**src/rtl/arb_pkg.sv**
```systemverilog
// Shared types and defaults for the arbiter requester slice.
package arb_pkg;

  localparam int NUM_REQ     = 5;
  localparam int DEF_DEPTH   = 4;
  localparam int DEF_LEN_W   = 4;
  localparam int DEF_TIMEOUT = 15;

  typedef enum logic [1:0] {
    IDLE = 2'd0,
    REQ  = 2'd1,
    OWN  = 2'd2,
    GAP  = 2'd3
  } arb_state_e;

endpackage

```
**src/rtl/arb_requester_if.sv**
```systemverilog
// Job-side and arbiter-side handshake bundle for one arb_requester.
// Optional statistics ports appear when ARB_REQ_STATS_EN is defined.
interface arb_requester_if #(
  parameter int DEPTH = arb_pkg::DEF_DEPTH,
  parameter int LEN_W = arb_pkg::DEF_LEN_W
);
  localparam int CNT_W = $clog2(DEPTH) + 1;

  logic             job_valid;
  logic [LEN_W-1:0] job_len;
  logic             job_ready;
  logic             req;
  logic             gnt;
  logic             bus_own;
  logic             xfer_done;
  logic             timeout_err;
  logic [CNT_W-1:0] fifo_count;

`ifdef ARB_REQ_STATS_EN
  logic [7:0]       max_wait;
  logic [15:0]      grant_cnt;

  modport master (
    input  job_valid, job_len, gnt,
    output job_ready, req, bus_own, xfer_done, timeout_err, fifo_count,
    output max_wait, grant_cnt
  );
  modport slave (
    output job_valid, job_len, gnt,
    input  job_ready, req, bus_own, xfer_done, timeout_err, fifo_count,
    input  max_wait, grant_cnt
  );
`else
  modport master (
    input  job_valid, job_len, gnt,
    output job_ready, req, bus_own, xfer_done, timeout_err, fifo_count
  );
  modport slave (
    output job_valid, job_len, gnt,
    input  job_ready, req, bus_own, xfer_done, timeout_err, fifo_count
  );
`endif

endinterface

```
**src/rtl/arb_req_fifo.sv**
```systemverilog
// Job-length FIFO for arb_requester; push while full and pop while empty are ignored.
module arb_req_fifo
  import arb_pkg::*;
#(
  parameter int DEPTH = DEF_DEPTH,
  parameter int LEN_W = DEF_LEN_W
) (
  input  logic                   clock,
  input  logic                   reset,
  input  logic                   push,
  input  logic                   pop,
  input  logic [LEN_W-1:0]       din,
  output logic [LEN_W-1:0]       dout,
  output logic [$clog2(DEPTH):0] count,
  output logic                   full,
  output logic                   empty
);
  localparam int PTR_W = $clog2(DEPTH);
  localparam int CNT_W = PTR_W + 1;

  logic [LEN_W-1:0] mem [DEPTH];
  logic [PTR_W-1:0] wr_ptr;
  logic [PTR_W-1:0] rd_ptr;
  logic             do_push;
  logic             do_pop;

  always_comb begin
    full    = (count == CNT_W'(DEPTH));
    empty   = (count == '0);
    do_push = push && !full;
    do_pop  = pop && !empty;
    dout    = mem[rd_ptr];
  end

  always_ff @(posedge clock) begin
    if (do_push) mem[wr_ptr] <= din;
  end

  always_ff @(posedge clock or negedge reset) begin
    if (!reset) begin
      wr_ptr <= '0;
      rd_ptr <= '0;
      count  <= '0;
    end else begin
      if (do_push) wr_ptr <= wr_ptr + 1'b1;
      if (do_pop)  rd_ptr <= rd_ptr + 1'b1;
      unique case ({do_push, do_pop})
        2'b10:   count <= count + 1'b1;
        2'b01:   count <= count - 1'b1;
        default: count <= count;
      endcase
    end
  end

endmodule

```
**src/rtl/arb_requester.sv**
```systemverilog
// Client-side req/gnt agent: queues jobs, owns the resource for job_len+1 granted
// cycles, handles preemption and starvation timeout. Stats via ARB_REQ_STATS_EN.
module arb_requester
  import arb_pkg::*;
#(
  parameter int DEPTH   = DEF_DEPTH,
  parameter int LEN_W   = DEF_LEN_W,
  parameter int TIMEOUT = DEF_TIMEOUT
) (
  input logic           clock,
  input logic           reset,
  arb_requester_if.master bus
);
  localparam int WAIT_W = $clog2(TIMEOUT + 1);

  arb_state_e       state;
  arb_state_e       next_state;
  logic [WAIT_W-1:0] wait_cnt;
  logic [LEN_W-1:0] rem;
  logic [LEN_W-1:0] head_len;
  logic             fifo_full;
  logic             fifo_empty;
  logic             pop;
  logic             done;
  logic             tmo;
  logic             beat;

  arb_req_fifo #(.DEPTH(DEPTH), .LEN_W(LEN_W)) u_fifo (
    .clock (clock),
    .reset (reset),
    .push  (bus.job_valid),
    .pop   (pop),
    .din   (bus.job_len),
    .dout  (head_len),
    .count (bus.fifo_count),
    .full  (fifo_full),
    .empty (fifo_empty)
  );

  assign bus.job_ready = !fifo_full;

  always_comb begin
    next_state = state;
    pop        = 1'b0;
    done       = 1'b0;
    tmo        = 1'b0;
    beat       = 1'b0;
    unique case (state)
      IDLE: if (!fifo_empty) next_state = REQ;
      REQ: begin
        if (bus.gnt) begin
          next_state = OWN;
        end else if (wait_cnt == WAIT_W'(TIMEOUT - 1)) begin
          pop        = 1'b1;
          tmo        = 1'b1;
          next_state = GAP;
        end
      end
      OWN: begin
        if (bus.gnt) begin
          beat = 1'b1;
          if (rem == '0) begin
            pop        = 1'b1;
            done       = 1'b1;
            next_state = GAP;
          end
        end else begin
          next_state = REQ;
        end
      end
      GAP:     next_state = IDLE;
      default: next_state = IDLE;
    endcase
  end

  // Remaining length is loaded once on IDLE->REQ, so a preempted burst resumes
  // with its remainder. Outputs register this cycle's activity and trail state by one clock.
  always_ff @(posedge clock or negedge reset) begin
    if (!reset) begin
      state           <= IDLE;
      wait_cnt        <= '0;
      rem             <= '0;
      bus.req         <= 1'b0;
      bus.bus_own     <= 1'b0;
      bus.xfer_done   <= 1'b0;
      bus.timeout_err <= 1'b0;
    end else begin
      state <= next_state;
      if (state == REQ && next_state == REQ) wait_cnt <= wait_cnt + 1'b1;
      else                                   wait_cnt <= '0;
      if (state == IDLE && next_state == REQ) rem <= head_len;
      else if (beat && rem != '0)             rem <= rem - 1'b1;
      bus.req         <= (state == REQ) || (state == OWN);
      bus.bus_own     <= beat;
      bus.xfer_done   <= done;
      bus.timeout_err <= tmo;
    end
  end

`ifdef ARB_REQ_STATS_EN
  logic       grant;
  logic [7:0] lat;

  always_comb begin
    grant = (state == REQ) && bus.gnt;
    lat   = (32'(wait_cnt) > 32'd255) ? 8'hFF : 8'(wait_cnt);
  end

  always_ff @(posedge clock or negedge reset) begin
    if (!reset) begin
      bus.max_wait  <= '0;
      bus.grant_cnt <= '0;
    end else if (grant) begin
      bus.grant_cnt <= bus.grant_cnt + 1'b1;
      if (lat > bus.max_wait) bus.max_wait <= lat;
    end
  end
`endif

endmodule

```
**src/flat_wrapper.sv**
```systemverilog
// flat-port wrapper written by rule: the top's interface ports become plain ports
module arb_requester_flat import arb_pkg::*;
#(
  parameter int DEPTH   = DEF_DEPTH,
  parameter int LEN_W   = DEF_LEN_W,
  parameter int TIMEOUT = DEF_TIMEOUT
)
  (clock, reset, bus_job_valid, bus_job_len, bus_gnt, bus_job_ready, bus_req, bus_bus_own, bus_xfer_done, bus_timeout_err, bus_fifo_count);
  arb_requester_if #(.DEPTH(DEPTH), .LEN_W(LEN_W)) bus_i ();
  input logic clock;
  input logic reset;
  input wire logic [$bits(bus_i.job_valid)-1:0] bus_job_valid;
  input wire logic [$bits(bus_i.job_len)-1:0] bus_job_len;
  input wire logic [$bits(bus_i.gnt)-1:0] bus_gnt;
  output wire logic [$bits(bus_i.job_ready)-1:0] bus_job_ready;
  output wire logic [$bits(bus_i.req)-1:0] bus_req;
  output wire logic [$bits(bus_i.bus_own)-1:0] bus_bus_own;
  output wire logic [$bits(bus_i.xfer_done)-1:0] bus_xfer_done;
  output wire logic [$bits(bus_i.timeout_err)-1:0] bus_timeout_err;
  output wire logic [$bits(bus_i.fifo_count)-1:0] bus_fifo_count;
  assign bus_i.job_valid = bus_job_valid;
  assign bus_i.job_len = bus_job_len;
  assign bus_i.gnt = bus_gnt;
  assign bus_job_ready = bus_i.job_ready;
  assign bus_req = bus_i.req;
  assign bus_bus_own = bus_i.bus_own;
  assign bus_xfer_done = bus_i.xfer_done;
  assign bus_timeout_err = bus_i.timeout_err;
  assign bus_fifo_count = bus_i.fifo_count;
  arb_requester #(.DEPTH(DEPTH), .LEN_W(LEN_W), .TIMEOUT(TIMEOUT)) u_core (.clock(clock), .reset(reset), .bus(bus_i));
endmodule
```
**config.mk**
```make
export PLATFORM = asap7
export DESIGN_NAME = arb_requester_flat
export DESIGN_NICKNAME = d
export VERILOG_FILES = /design/src/rtl/arb_pkg.sv /design/src/rtl/arb_requester_if.sv /design/src/rtl/arb_req_fifo.sv /design/src/rtl/arb_requester.sv /design/src/flat_wrapper.sv
export SDC_FILE = /design/constraint.sdc
export NUM_CORES = 1
export LEC_CHECK = 0
export BUFFER_PORTS_ARGS = -buffer_cell BUFx3_ASAP7_75t_R
export CORE_UTILIZATION = 25
export CORNER = TC
export CTS_CLUSTER_DIAMETER = 20
export DETAILED_ROUTE_END_ITERATION = 6
export PLACE_DENSITY = 0.44
export SYNTH_ARGS = -nofsm -noshare
export SYNTH_HDL_FRONTEND = slang
export SYNTH_HIERARCHICAL = 1
export SYNTH_MINIMUM_KEEP_SIZE = 0
export SYNTH_SLANG_ARGS = --single-unit
```
**constraint.sdc**
```tcl
# times in ps, capacitances in fF
create_clock -name clock -period 560 [get_ports clock]
set_input_delay 84 -clock clock [delete_from_list [all_inputs] [get_ports clock]]
set_output_delay 84 -clock clock [all_outputs]
set_load 5 [all_outputs]
```
==> results of run 1 <==
per-stage QoR:
stage / instances / power (mW) / hold slack (ps)
global route: 308 / 0.4017 / 23.79
global placement: 300 / 0.3481 / 65.10
floorplan: 218 / 0.3362 / 62.84
CTS: 308 / 0.3875 / 25.84
finish: 308 / 0.3839 / 25.16
detailed placement: 300 / 0.3475 / 65.21
synth_stat cells:
library cell,count,area [sq um]
AO21x1,13,1.137
NAND2x1,17,1.487
XOR2x2,4,0.6415
OA211x2,11,1.283
AND3x1,12,1.050
NOR2x1,12,1.050
AND4x1,1,0.1021
INVx1,28,1.225
NAND2x2,1,0.1458
BUFx6f,6,0.8748
BUFx3,2,0.1750
OR5x1,1,0.1166
AOI21x1,2,0.2333
BUFx4f,1,0.1166
DFFASRHQNx1,21,7.961
OA21x2,9,0.9185
AND5x1,1,0.1166
XNOR2x2,3,0.4811
TIEHIx1,2,0.08748
XNOR2x1,2,0.3499
AOI221x1,1,0.2041
AND2x2,10,0.8748
OR3x1,6,0.5249
OAI21x1,5,0.5832
OR2x2,2,0.1750
DFFHQNx1,16,4.666
OA22x2,1,0.1458
AO21x2,8,0.8165
INVx4,1,0.08748
where the power goes:
part | internal (mW) | switching (mW) | total (mW) | leakage (nW)
combinational | 0.0971 | 0.0766 | 0.174 | 13.5
clock | 0.0148 | 0.0267 | 0.0415 | 0.622
sequential | 0.127 | 0.0417 | 0.169 | 7.13
total | 0.239 | 0.145 | 0.384 | 21.3
cells by family (layout without fill, tap and decap cells):
group,after synthesis,count (layout)
and+or+nand+nor,63,63
AOI/OAI and AO/OA,50,50
buffers and inverters,38,52
DFF,37,37
xor gates and xnor gates,9,9
other,2,21
cell type report:
cell class              count  area share [%]
flip-flops and latches     37           40.15
multi-input cells         122           39.55
tie cells                  21           2.921
repair buffers             15           4.172
clock buffers               7           1.762
clock inverters             1          0.2318
inverters                  29           4.172
well taps                  76           7.047
state kept, by name, summed over array words and instances (netlist names):
| name | count |
|---|---|
| u_core/u_fifo/mem | 16 |
| u_core/rem | 4 |
| u_core/wait_cnt | 4 |
| u_core/u_fifo/count | 3 |
| u_core/state | 2 |
| u_core/u_fifo/rd_ptr | 2 |
| u_core/u_fifo/wr_ptr | 2 |
| u_core/bus.bus_own | 1 |
| u_core/bus.req | 1 |
| u_core/bus.timeout_err | 1 |
| u_core/bus.xfer_done | 1 |
how the worst min path moves through the flow:
stage	endpoint	slack [ps]	start
after floorplan	u_core/bus.bus_own	63	reset
after global placement	u_core/u_fifo/mem[1][2]	65	u_core/u_fifo/mem[1][2]
after detailed placement	u_core/u_fifo/mem[1][0]	65	u_core/u_fifo/mem[1][0]
after CTS	u_core/u_fifo/count[0]	26	reset
after global routing	u_core/wait_cnt[2]	24	reset
final	u_core/wait_cnt[3]	25	reset
layout by cell type, fill, tap and decap left out:
cell type    synthesis  layout
OR3x1                6       6
NAND2x1             17      17
OR2x2                2       2
OA21x2               9       9
TIEHIx1              2      21
AOI221x1             1       1
AND3x1              12      12
AND5x1               1       1
XOR2x2               4       4
INVx1               28      28
AO21x2               8       8
BUFx4f               1       1
XNOR2x2              3       3
OR5x1                1       1
XNOR2x1              2       2
AO21x1              13      13
OA22x2               1       1
NOR2x1              12      12
NAND2x2              1       1
DFFHQNx1            16      16
BUFx2                0       6
AND2x2              10      10
OAI21x1              5       5
INVx4                1       1
BUFx3                2      15
OA211x2             11      11
DFFASRHQNx1         21      21
AOI21x1              2       2
INVx3                0       1
AND4x1               1       1
routing by layer:
| layer | GRT usage (%) | vias to the layer above | wire length (um) |
|---|---|---|---|
| M4 | 1.380 | 14 | 23 |
| M5 | 1.723 | 0 | 16 |
| M7 | 0 | - | 0 |
| M6 | 0 | 0 | 0 |
| M2 | 9.084 | 906 | 210 |
| M3 | 7.040 | 56 | 206 |
| M1 | - | 686 | - |
==> results.sh, run 1 <==
export IMPL_die_w_um=12.51
export IMPL_clkSinkCount=37
export IMPL_period_share_pct=57.65
export IMPL_timing_setup_tns_ps=0
export IMPL_critical_path_max_fanout=7
export IMPL_post_route_min_period_ps=322.9
export IMPL_p_leak_nw=21.29
export IMPL_crit_chain="NAND2x2 > NOR2x1 > INVx1 > BUFx3"
export IMPL_wl_per_cell_um=1.481
export IMPL_stdcell_area_sq_um=31.45
export IMPL_track_usage_pct=3.889
export IMPL_yosys_warnings=34
export IMPL_drc=0
export IMPL_pre_cts_slack_ps=242.9
export IMPL_r2r_start="u_core/state[1]"
export IMPL_cts_setup_buffers=0
export IMPL_path_depth=4
export IMPL_grt_pass1_vias=1600
export IMPL_num_rows=38
export IMPL_ys_ff_latch=37
export IMPL_clk_latency_ps=55
export IMPL_syn_to_final_growth_pct=13.83
export IMPL_status="complete, no violations"
export IMPL_end_kind="output pin"
export IMPL_start_util_pct=25.71
export IMPL_ant_nets=0
export IMPL_avgSynthCellArea_sq_um=0.1388
export IMPL_r2r_cells=7
export IMPL_grt_pass1_wl_um=754
export IMPL_synth_xor_area_share_pct=5.330
export IMPL_dieArea_sq_um=156.6
export IMPL_peakVddDrop_mv=2.466
export IMPL_slowest_delay_ps=94
export IMPL_drtIter0Drc=45
export IMPL_grt_overflow=0
export IMPL_core_area_sq_um=107.5
export IMPL_fmax_mhz=3097
export IMPL_path_class="reg -> out"
export IMPL_worst_ep_arrival_time_ps=239
export IMPL_synth_adder_area_share_pct=0
export IMPL_synth_compound_area_share_pct=19.26
export IMPL_worstPathRequired_ps=476
export IMPL_maxCapViolCount=0
export IMPL_clkTransAtPathRegs_ps=36
export IMPL_dr_pass1_iters=3
export IMPL_chipHeight_um=12.51
export IMPL_final_net_count=239
export IMPL_setup_slack_ps=237.1
export IMPL_multiInputGateArea_sq_um=12.44
export IMPL_clockBufferDepth=2
export IMPL_reg2reg_slack_ps=242
export IMPL_cts_tree="done"
export IMPL_yosysSeqAreaShare_pct=45.70
export IMPL_netlist_area_sq_um=27.63
export IMPL_cp_slowest_cell="DFFASRHQNx1"
export IMPL_rsz0062_at_grt="false"
export IMPL_synth_simple_area_share_pct=20.42
export IMPL_synth_comb_area_leader="simple AND/OR/NAND/NOR gates"
export IMPL_vias=1662
export IMPL_ios=16
export IMPL_r2r_end="u_core/u_fifo/count[2]"
export IMPL_place_congestion=0.5094
export IMPL_cp_num_buf_inv=2
export IMPL_cp_top_family="flip-flops"
export IMPL_crit_path_start_kind="register"
export IMPL_hold_viol=0
export IMPL_antenna_cells=0
export IMPL_power_density_nw_per_um2=12210
export IMPL_viasPerCell=5.396
export IMPL_startpoint="u_core/u_fifo/count[0]"
export IMPL_placed_cell_area_sq_um=30.82
export IMPL_cts_htree_levels=2
export IMPL_dp_hpwl_um=329.4
export IMPL_postLayoutCoreUtil_pct=29.26
export IMPL_cts_buffers=5
export IMPL_root_buffer="BUFx2"
export IMPL_crit_end="bus_job_ready"
export IMPL_setup_violations_final=0
export IMPL_register_area_sq_um=12.63
export IMPL_slew_headroom_pct=50.10
export IMPL_syn_inst=199
export IMPL_hp_class="in -> async"
export IMPL_drive_above_1_share_pct=31.47
export IMPL_portBuffers=15
export IMPL_ctsHoldBuffers=0
export IMPL_worst_pin_slew_ps=159.7
export IMPL_fill_cells=523
export IMPL_post_synth_num_cell_types=29
export IMPL_worst_clock_skew_ps=5.311
export IMPL_cts_resized=0
export IMPL_wl_um=456
export IMPL_grt_max_degree=22
export IMPL_slew_violations=0
(Power assumes the default switching activity.)
==> run 2, diff against run 1 <==
==> constraint.sdc (replaced) <==
# times in ps, capacitances in fF
create_clock -name clock -period 330 [get_ports clock]
set_input_delay 49.5 -clock clock [delete_from_list [all_inputs] [get_ports clock]]
set_output_delay 49.5 -clock clock [all_outputs]
set_load 5 [all_outputs]
==> run 2 against run 1 <==
  * Clock power up 81%
  * Register-to-register slack worse by 200 ps
  * Via count up 3.7%
  * Combinational power up 84%
  * Die area unchanged
  * Clock-buffer cell count unchanged
  * Final area up 2.1%
  * Wire length up 2.0%
  * Global-route usage down 0.054 points
  * Hold slack worse by 17 ps
  * Flip-flop and latch count unchanged
==> results.sh, run 2 (synthesis gave the netlist of run 1 again) <==
export IMPL_wl_um=465
export IMPL_post_route_min_period_ps=293.1
export IMPL_num_rows=38
export IMPL_grt_overflow=0
export IMPL_hp_class="in -> async"
export IMPL_period_share_pct=88.81
export IMPL_fmax_mhz=3412
export IMPL_dieArea_sq_um=156.6
export IMPL_worst_ep_arrival_time_ps=327
export IMPL_r2r_cells=7
export IMPL_grt_pass1_vias=1598
export IMPL_worst_pin_slew_ps=149.9
export IMPL_worstPathRequired_ps=364
export IMPL_clk_latency_ps=53
export IMPL_chipHeight_um=12.51
export IMPL_die_w_um=12.51
export IMPL_p_leak_nw=22.25
export IMPL_slew_violations=0
export IMPL_peakVddDrop_mv=3.559
export IMPL_clkTransAtPathRegs_ps=37
export IMPL_vias=1724
export IMPL_maxCapViolCount=0
export IMPL_cp_slowest_cell="DFFASRHQNx1"
export IMPL_final_cell_mix="INVx1 (28), BUFx3 (21), DFFASRHQNx1 (21), TIEHIx1 (21), NAND2x1 (17)"
export IMPL_portBuffers=15
export IMPL_drc=0
export IMPL_final_net_count=246
export IMPL_ctsHoldBuffers=1
export IMPL_worst_clock_skew_ps=5.720
export IMPL_dr_pass1_iters=3
export IMPL_place_congestion=0.5169
export IMPL_top_regs="u_core/u_fifo/mem: 16 flops, u_core/rem: 4 flops, u_core/wait_cnt: 4 flops"
export IMPL_register_area_sq_um=12.63
export IMPL_end_kind="register"
export IMPL_drtIter0Drc=36
export IMPL_syn_to_final_growth_pct=16.20
export IMPL_reg2reg_slack_ps=37
export IMPL_cts_setup_buffers=0
export IMPL_power_density_nw_per_um2=20840
export IMPL_layout_commonest_cell="INVx1"
export IMPL_rsz0062_at_grt="false"
export IMPL_core_area_sq_um=107.5
export IMPL_multiInputGateArea_sq_um=12.44
export IMPL_hold_viol=0
export IMPL_crit_path_start_kind="register"
export IMPL_clkSinkCount=37
export IMPL_crit_chain="INVx4 > AND5x1 > AND2x2 > OR2x2 > INVx1 > OR3x1 > XNOR2x1"
export IMPL_largest_register_ffs=16
export IMPL_setup_violations_final=0
export IMPL_finalPower_uw=669.0
export IMPL_wl_per_cell_um=1.476
export IMPL_max_flop_register="u_core/u_fifo/mem"
export IMPL_cts_buffers=5
export IMPL_ant_nets=0
export IMPL_cts_resized=0
export IMPL_start_util_pct=25.71
export IMPL_slowest_delay_ps=86
export IMPL_fill_cells=537
export IMPL_slew_headroom_pct=53.17
export IMPL_grt_max_degree=22
export IMPL_cts_htree_levels=2
export IMPL_cts_tree="done"
export IMPL_dp_hpwl_um=337.7
export IMPL_timing_setup_tns_ps=0
export IMPL_ios=16
export IMPL_critical_path_max_fanout=5
export IMPL_drive_above_1_share_pct=33.47
export IMPL_r2r_start="u_core/state[0]"
export IMPL_track_usage_pct=3.834
export IMPL_clockBufferDepth=2
export IMPL_viasPerCell=5.473
export IMPL_grt_pass1_wl_um=746
export IMPL_startpoint="u_core/state[0]"
export IMPL_path_class="reg -> reg"
export IMPL_antenna_cells=0
export IMPL_status="complete, no violations"
export IMPL_root_buffer="BUFx2"
[run 2: per-stage QoR]
step	setup WS (ps)	instance area, sq um	utilization [%]	std cells	hold slack [ps]
finish	36.93	32.11	29.87	315	7.988
global route	26.57	32.11	29.87	315	5.250
CTS	36.10	32.11	29.87	315	6.762
detailed placement	37.97	31.35	29.16	306	58.31
global placement	42.66	31.35	29.16	306	58.73
floorplan	30.31	28.46	-	218	28.34
[run 2: routing by layer]
metal  vias up  track usage [%]  routed length (um)
M7           -                0                   0
M6           0                0                   0
M1         700                -                   -
M5           0            1.508                  14
M4          13            1.276                  23
M3          55            7.120                 219
M2         956            8.995                 207
[run 2: worst paths after layout]
kind / to
worst max-delay path: u_core/u_fifo/rd_ptr[1]
worst min-delay path: u_core/wait_cnt[3]
worst max register to register: u_core/u_fifo/rd_ptr[1]
worst min register to register: u_core/u_fifo/mem[1][3]
max in group asynchronous: u_core/rem[2]
min in group clock: u_core/state[0]
[run 2: power by group]
part	switching (mW)	internal, mW
Clock	0.0455	0.0298
Combinational	0.146	0.175
Sequential	0.0578	0.215
Total	0.249	0.420
[run 2: worst max-delay path: cells and delay by family, from the launching register on]
family        cells  cell delay, ps
buf+inv           2              35
flops             1              86
xor+xnor          1              14
simple gates      4             138
[run 2: area by class of cell]
cell class / count / area share (%)
inverter: 29 / 4.087
timing repair buffer: 22 / 5.949
clock inverter: 1 / 0.2271
clock buffer: 7 / 1.907
multi-input combinational: 122 / 38.74
tap: 76 / 6.903
tie: 21 / 2.861
sequential: 37 / 39.33
==> run 3, diff against run 2 <==
--- a/config.mk
+++ b/config.mk
@@ -6,11 +6,12 @@
 export NUM_CORES = 1
 export LEC_CHECK = 0
 export BUFFER_PORTS_ARGS = -buffer_cell BUFx3_ASAP7_75t_R
+export CORE_MARGIN = 1.5
 export CORE_UTILIZATION = 25
 export CORNER = TC
 export CTS_CLUSTER_DIAMETER = 20
 export DETAILED_ROUTE_END_ITERATION = 6
-export PLACE_DENSITY = 0.44
+export PLACE_DENSITY = 0.45
 export SYNTH_ARGS = -nofsm -noshare
 export SYNTH_HDL_FRONTEND = slang
 export SYNTH_HIERARCHICAL = 1
==> constraint.sdc (replaced) <==
# times in ps, capacitances in fF
create_clock -name clock -period 250 [get_ports clock]
set_input_delay 37.5 -clock clock [delete_from_list [all_inputs] [get_ports clock]]
set_output_delay 37.5 -clock clock [all_outputs]
set_load 5 [all_outputs]
==> run 3 against run 2 <==
  * The flow now finishes with violations (negative setup slack)
  * Final area is 11% higher
  * Worst setup slack worse by 54 ps
  * Largest power group unchanged
  * Non-clock buffer count rose by 31
  * Hold slack improved by 2.8 ps
==> results.sh, run 3 (synthesis gave the netlist of run 1 again) <==
export IMPL_status="complete, but fails checks"
export IMPL_violations="negative setup slack"
export IMPL_final_net_count=277
export IMPL_hp_start="bus_gnt"
export IMPL_r2r_start="u_core/state[1]"
export IMPL_ant_nets=0
export IMPL_worst_clock_skew_ps=6.744
export IMPL_grt_pass1_vias=1736
export IMPL_ios=16
export IMPL_peakVddDrop_mv=5.529
export IMPL_grt_overflow=0
export IMPL_min_to="u_core/state[0]"
export IMPL_postLayoutCoreUtil_pct=33.14
export IMPL_slew_violations=0
export IMPL_die_w_um=13.51
export IMPL_viasPerCell=5.454
export IMPL_crit_chain="AND5x2 > AND2x4 > OR2x6 > OR3x1 > OR3x1 > OA211x2"
export IMPL_cp_slowest_cell="DFFASRHQNx1"
export IMPL_final_cell_mix="BUFx3 (43), INVx1 (26), DFFASRHQNx1 (21), TIEHIx1 (21), NAND2x1 (17)"
export IMPL_wl_m4_um=17
export IMPL_setup_violations_final=4
export IMPL_r2r_end="u_core/u_fifo/count[2]"
export IMPL_dr_pass1_iters=2
export IMPL_drtIter0Drc=43
export IMPL_slew_headroom_pct=69.42
export IMPL_setup_slack_ps=-17.17
export IMPL_root_buffer="BUFx2"
export IMPL_clk_latency_ps=55
export IMPL_end_kind="register"
export IMPL_chipHeight_um=13.51
export IMPL_vias=1887
export IMPL_crit_path_start_kind="register"
export IMPL_clockBufferDepth=2
export IMPL_worst_pin_slew_ps=97.85
export IMPL_m2Wirelength_um=225
export IMPL_drive_above_1_share_pct=42.22
export IMPL_wl_per_cell_um=1.442
export IMPL_dieArea_sq_um=182.6
export IMPL_r2r_cells=6
export IMPL_worstPathRequired_ps=307
export IMPL_start_util_pct=25.71
export IMPL_num_rows=38
export IMPL_p_leak_nw=28.03
export IMPL_largest_register_ffs=16
export IMPL_grt_max_degree=22
export IMPL_slowest_delay_ps=80
export IMPL_worstHoldPathCells=3
export IMPL_layout_commonest_cell="BUFx3"
export IMPL_cts_buffers=5
export IMPL_pre_cts_slack_ps=-13.84
export IMPL_wl_um=499
export IMPL_track_usage_pct=3.482
export IMPL_post_route_min_period_ps=267.2
export IMPL_startpoint="u_core/state[1]"
export IMPL_cts_htree_levels=2
export IMPL_maxCapViolCount=0
export IMPL_cts_tree="done"
export IMPL_critical_path_max_fanout=4
export IMPL_path_class="reg -> reg"
export IMPL_grt_pass1_wl_um=816
export IMPL_syn_to_final_growth_pct=28.92
export IMPL_period_share_pct=106.9
export IMPL_wl_m3_um=235
export IMPL_fmax_mhz=3743
export IMPL_core_area_sq_um=107.5
export IMPL_power_density_nw_per_um2=27590
export IMPL_reg2reg_slack_ps=-17
export IMPL_hold_viol=0
export IMPL_rsz0062_at_grt="true"
export IMPL_hp_class="in -> reg"
export IMPL_place_congestion=0.4992
export IMPL_worst_ep_arrival_time_ps=324
export IMPL_portBuffers=15
export IMPL_top_regs="u_core/u_fifo/mem: 16 flops, u_core/rem: 4 flops, u_core/wait_cnt: 4 flops"
export IMPL_crit_top_cell="OR3x1"
export IMPL_max_flop_register="u_core/u_fifo/mem"
export IMPL_drc=0
export IMPL_clkSinkCount=37
export IMPL_clkTransAtPathRegs_ps=39
export IMPL_antenna_cells=0
export IMPL_dp_hpwl_um=362.3
-- run 3: cell count changes in the layout (fill, tap and decap cells not counted), moves of 2 or more --
cell,change
BUFx3,+22
AND2x4,+2
BUFx2,+6
BUFx6f,+3
INVx2,+2
INVx1,-2
AND2x2,-2
-- run 3: repair_timing --
item	CTS	global route
hold endpoints to repair	24	7
gates resized for setup	2	3
pin swaps	6	1
setup buffers	4	3
endpoints found under the setup margin	7	8
hold buffers	4	3
cloned	0	0
-- run 3: metal layers --
layer  track usage (%)  part of all wire [%]  vias up
M1                   -                     -      763
M2               7.881                    45     1068
M3               6.442                    47       42
M4               1.093                   3.4       14
M5               1.707                   4.2        0
M6                   0                     0        0
M7                   0                     0        -
-- run 3: worst max-delay path by stage --
stage | to | slack, ps
finish | u_core/u_fifo/count[2] | -17
global placement | u_core/u_fifo/rd_ptr[1] | -11
CTS | u_core/u_fifo/count[2] | -13
floorplan | u_core/u_fifo/count[2] | -37
global route | u_core/u_fifo/count[2] | -23
detailed placement | u_core/u_fifo/rd_ptr[1] | -14
-- run 3: cell type report --
type                    instances  area, sq um
clock buffers                   8       0.9914
fillers                       544        71.86
inverters                      29        1.341
multi-input cells             122        12.82
flip-flops and latches         37        12.63
well taps                      76        2.216
tie cells                      21       0.9185
repair buffers                 53        4.709
-- run 3: metrics by stage --
step / setup TNS (ps) / hold slack [ps] / power [mW] / instances / instance area, sq um
floorplan: -144.8 / 16.34 / 0.7547 / 218 / 28.62
global placement: -44.27 / 45.93 / 0.8340 / 324 / 33.08
detailed placement: -57.01 / 45.84 / 0.8349 / 324 / 33.08
CTS: -52.05 / 0.4200 / 0.9722 / 340 / 35.01
global route: -90.82 / 7.607 / 1.022 / 346 / 35.62
finish: -46.24 / 10.75 / 0.9826 / 346 / 35.62
-- run 3: report_power, final --
group          switching, mW  internal [mW]
combinational          0.228          0.281
clock                 0.0609         0.0710
sequential            0.0570          0.284
-- run 3: critical path: cells and delay by family (launching register included) --
kind               cells  cell delay [ps]
DFF                    1               80
and+or+nand+nor        5              152
AOI/OAI and AO/OA      1               35
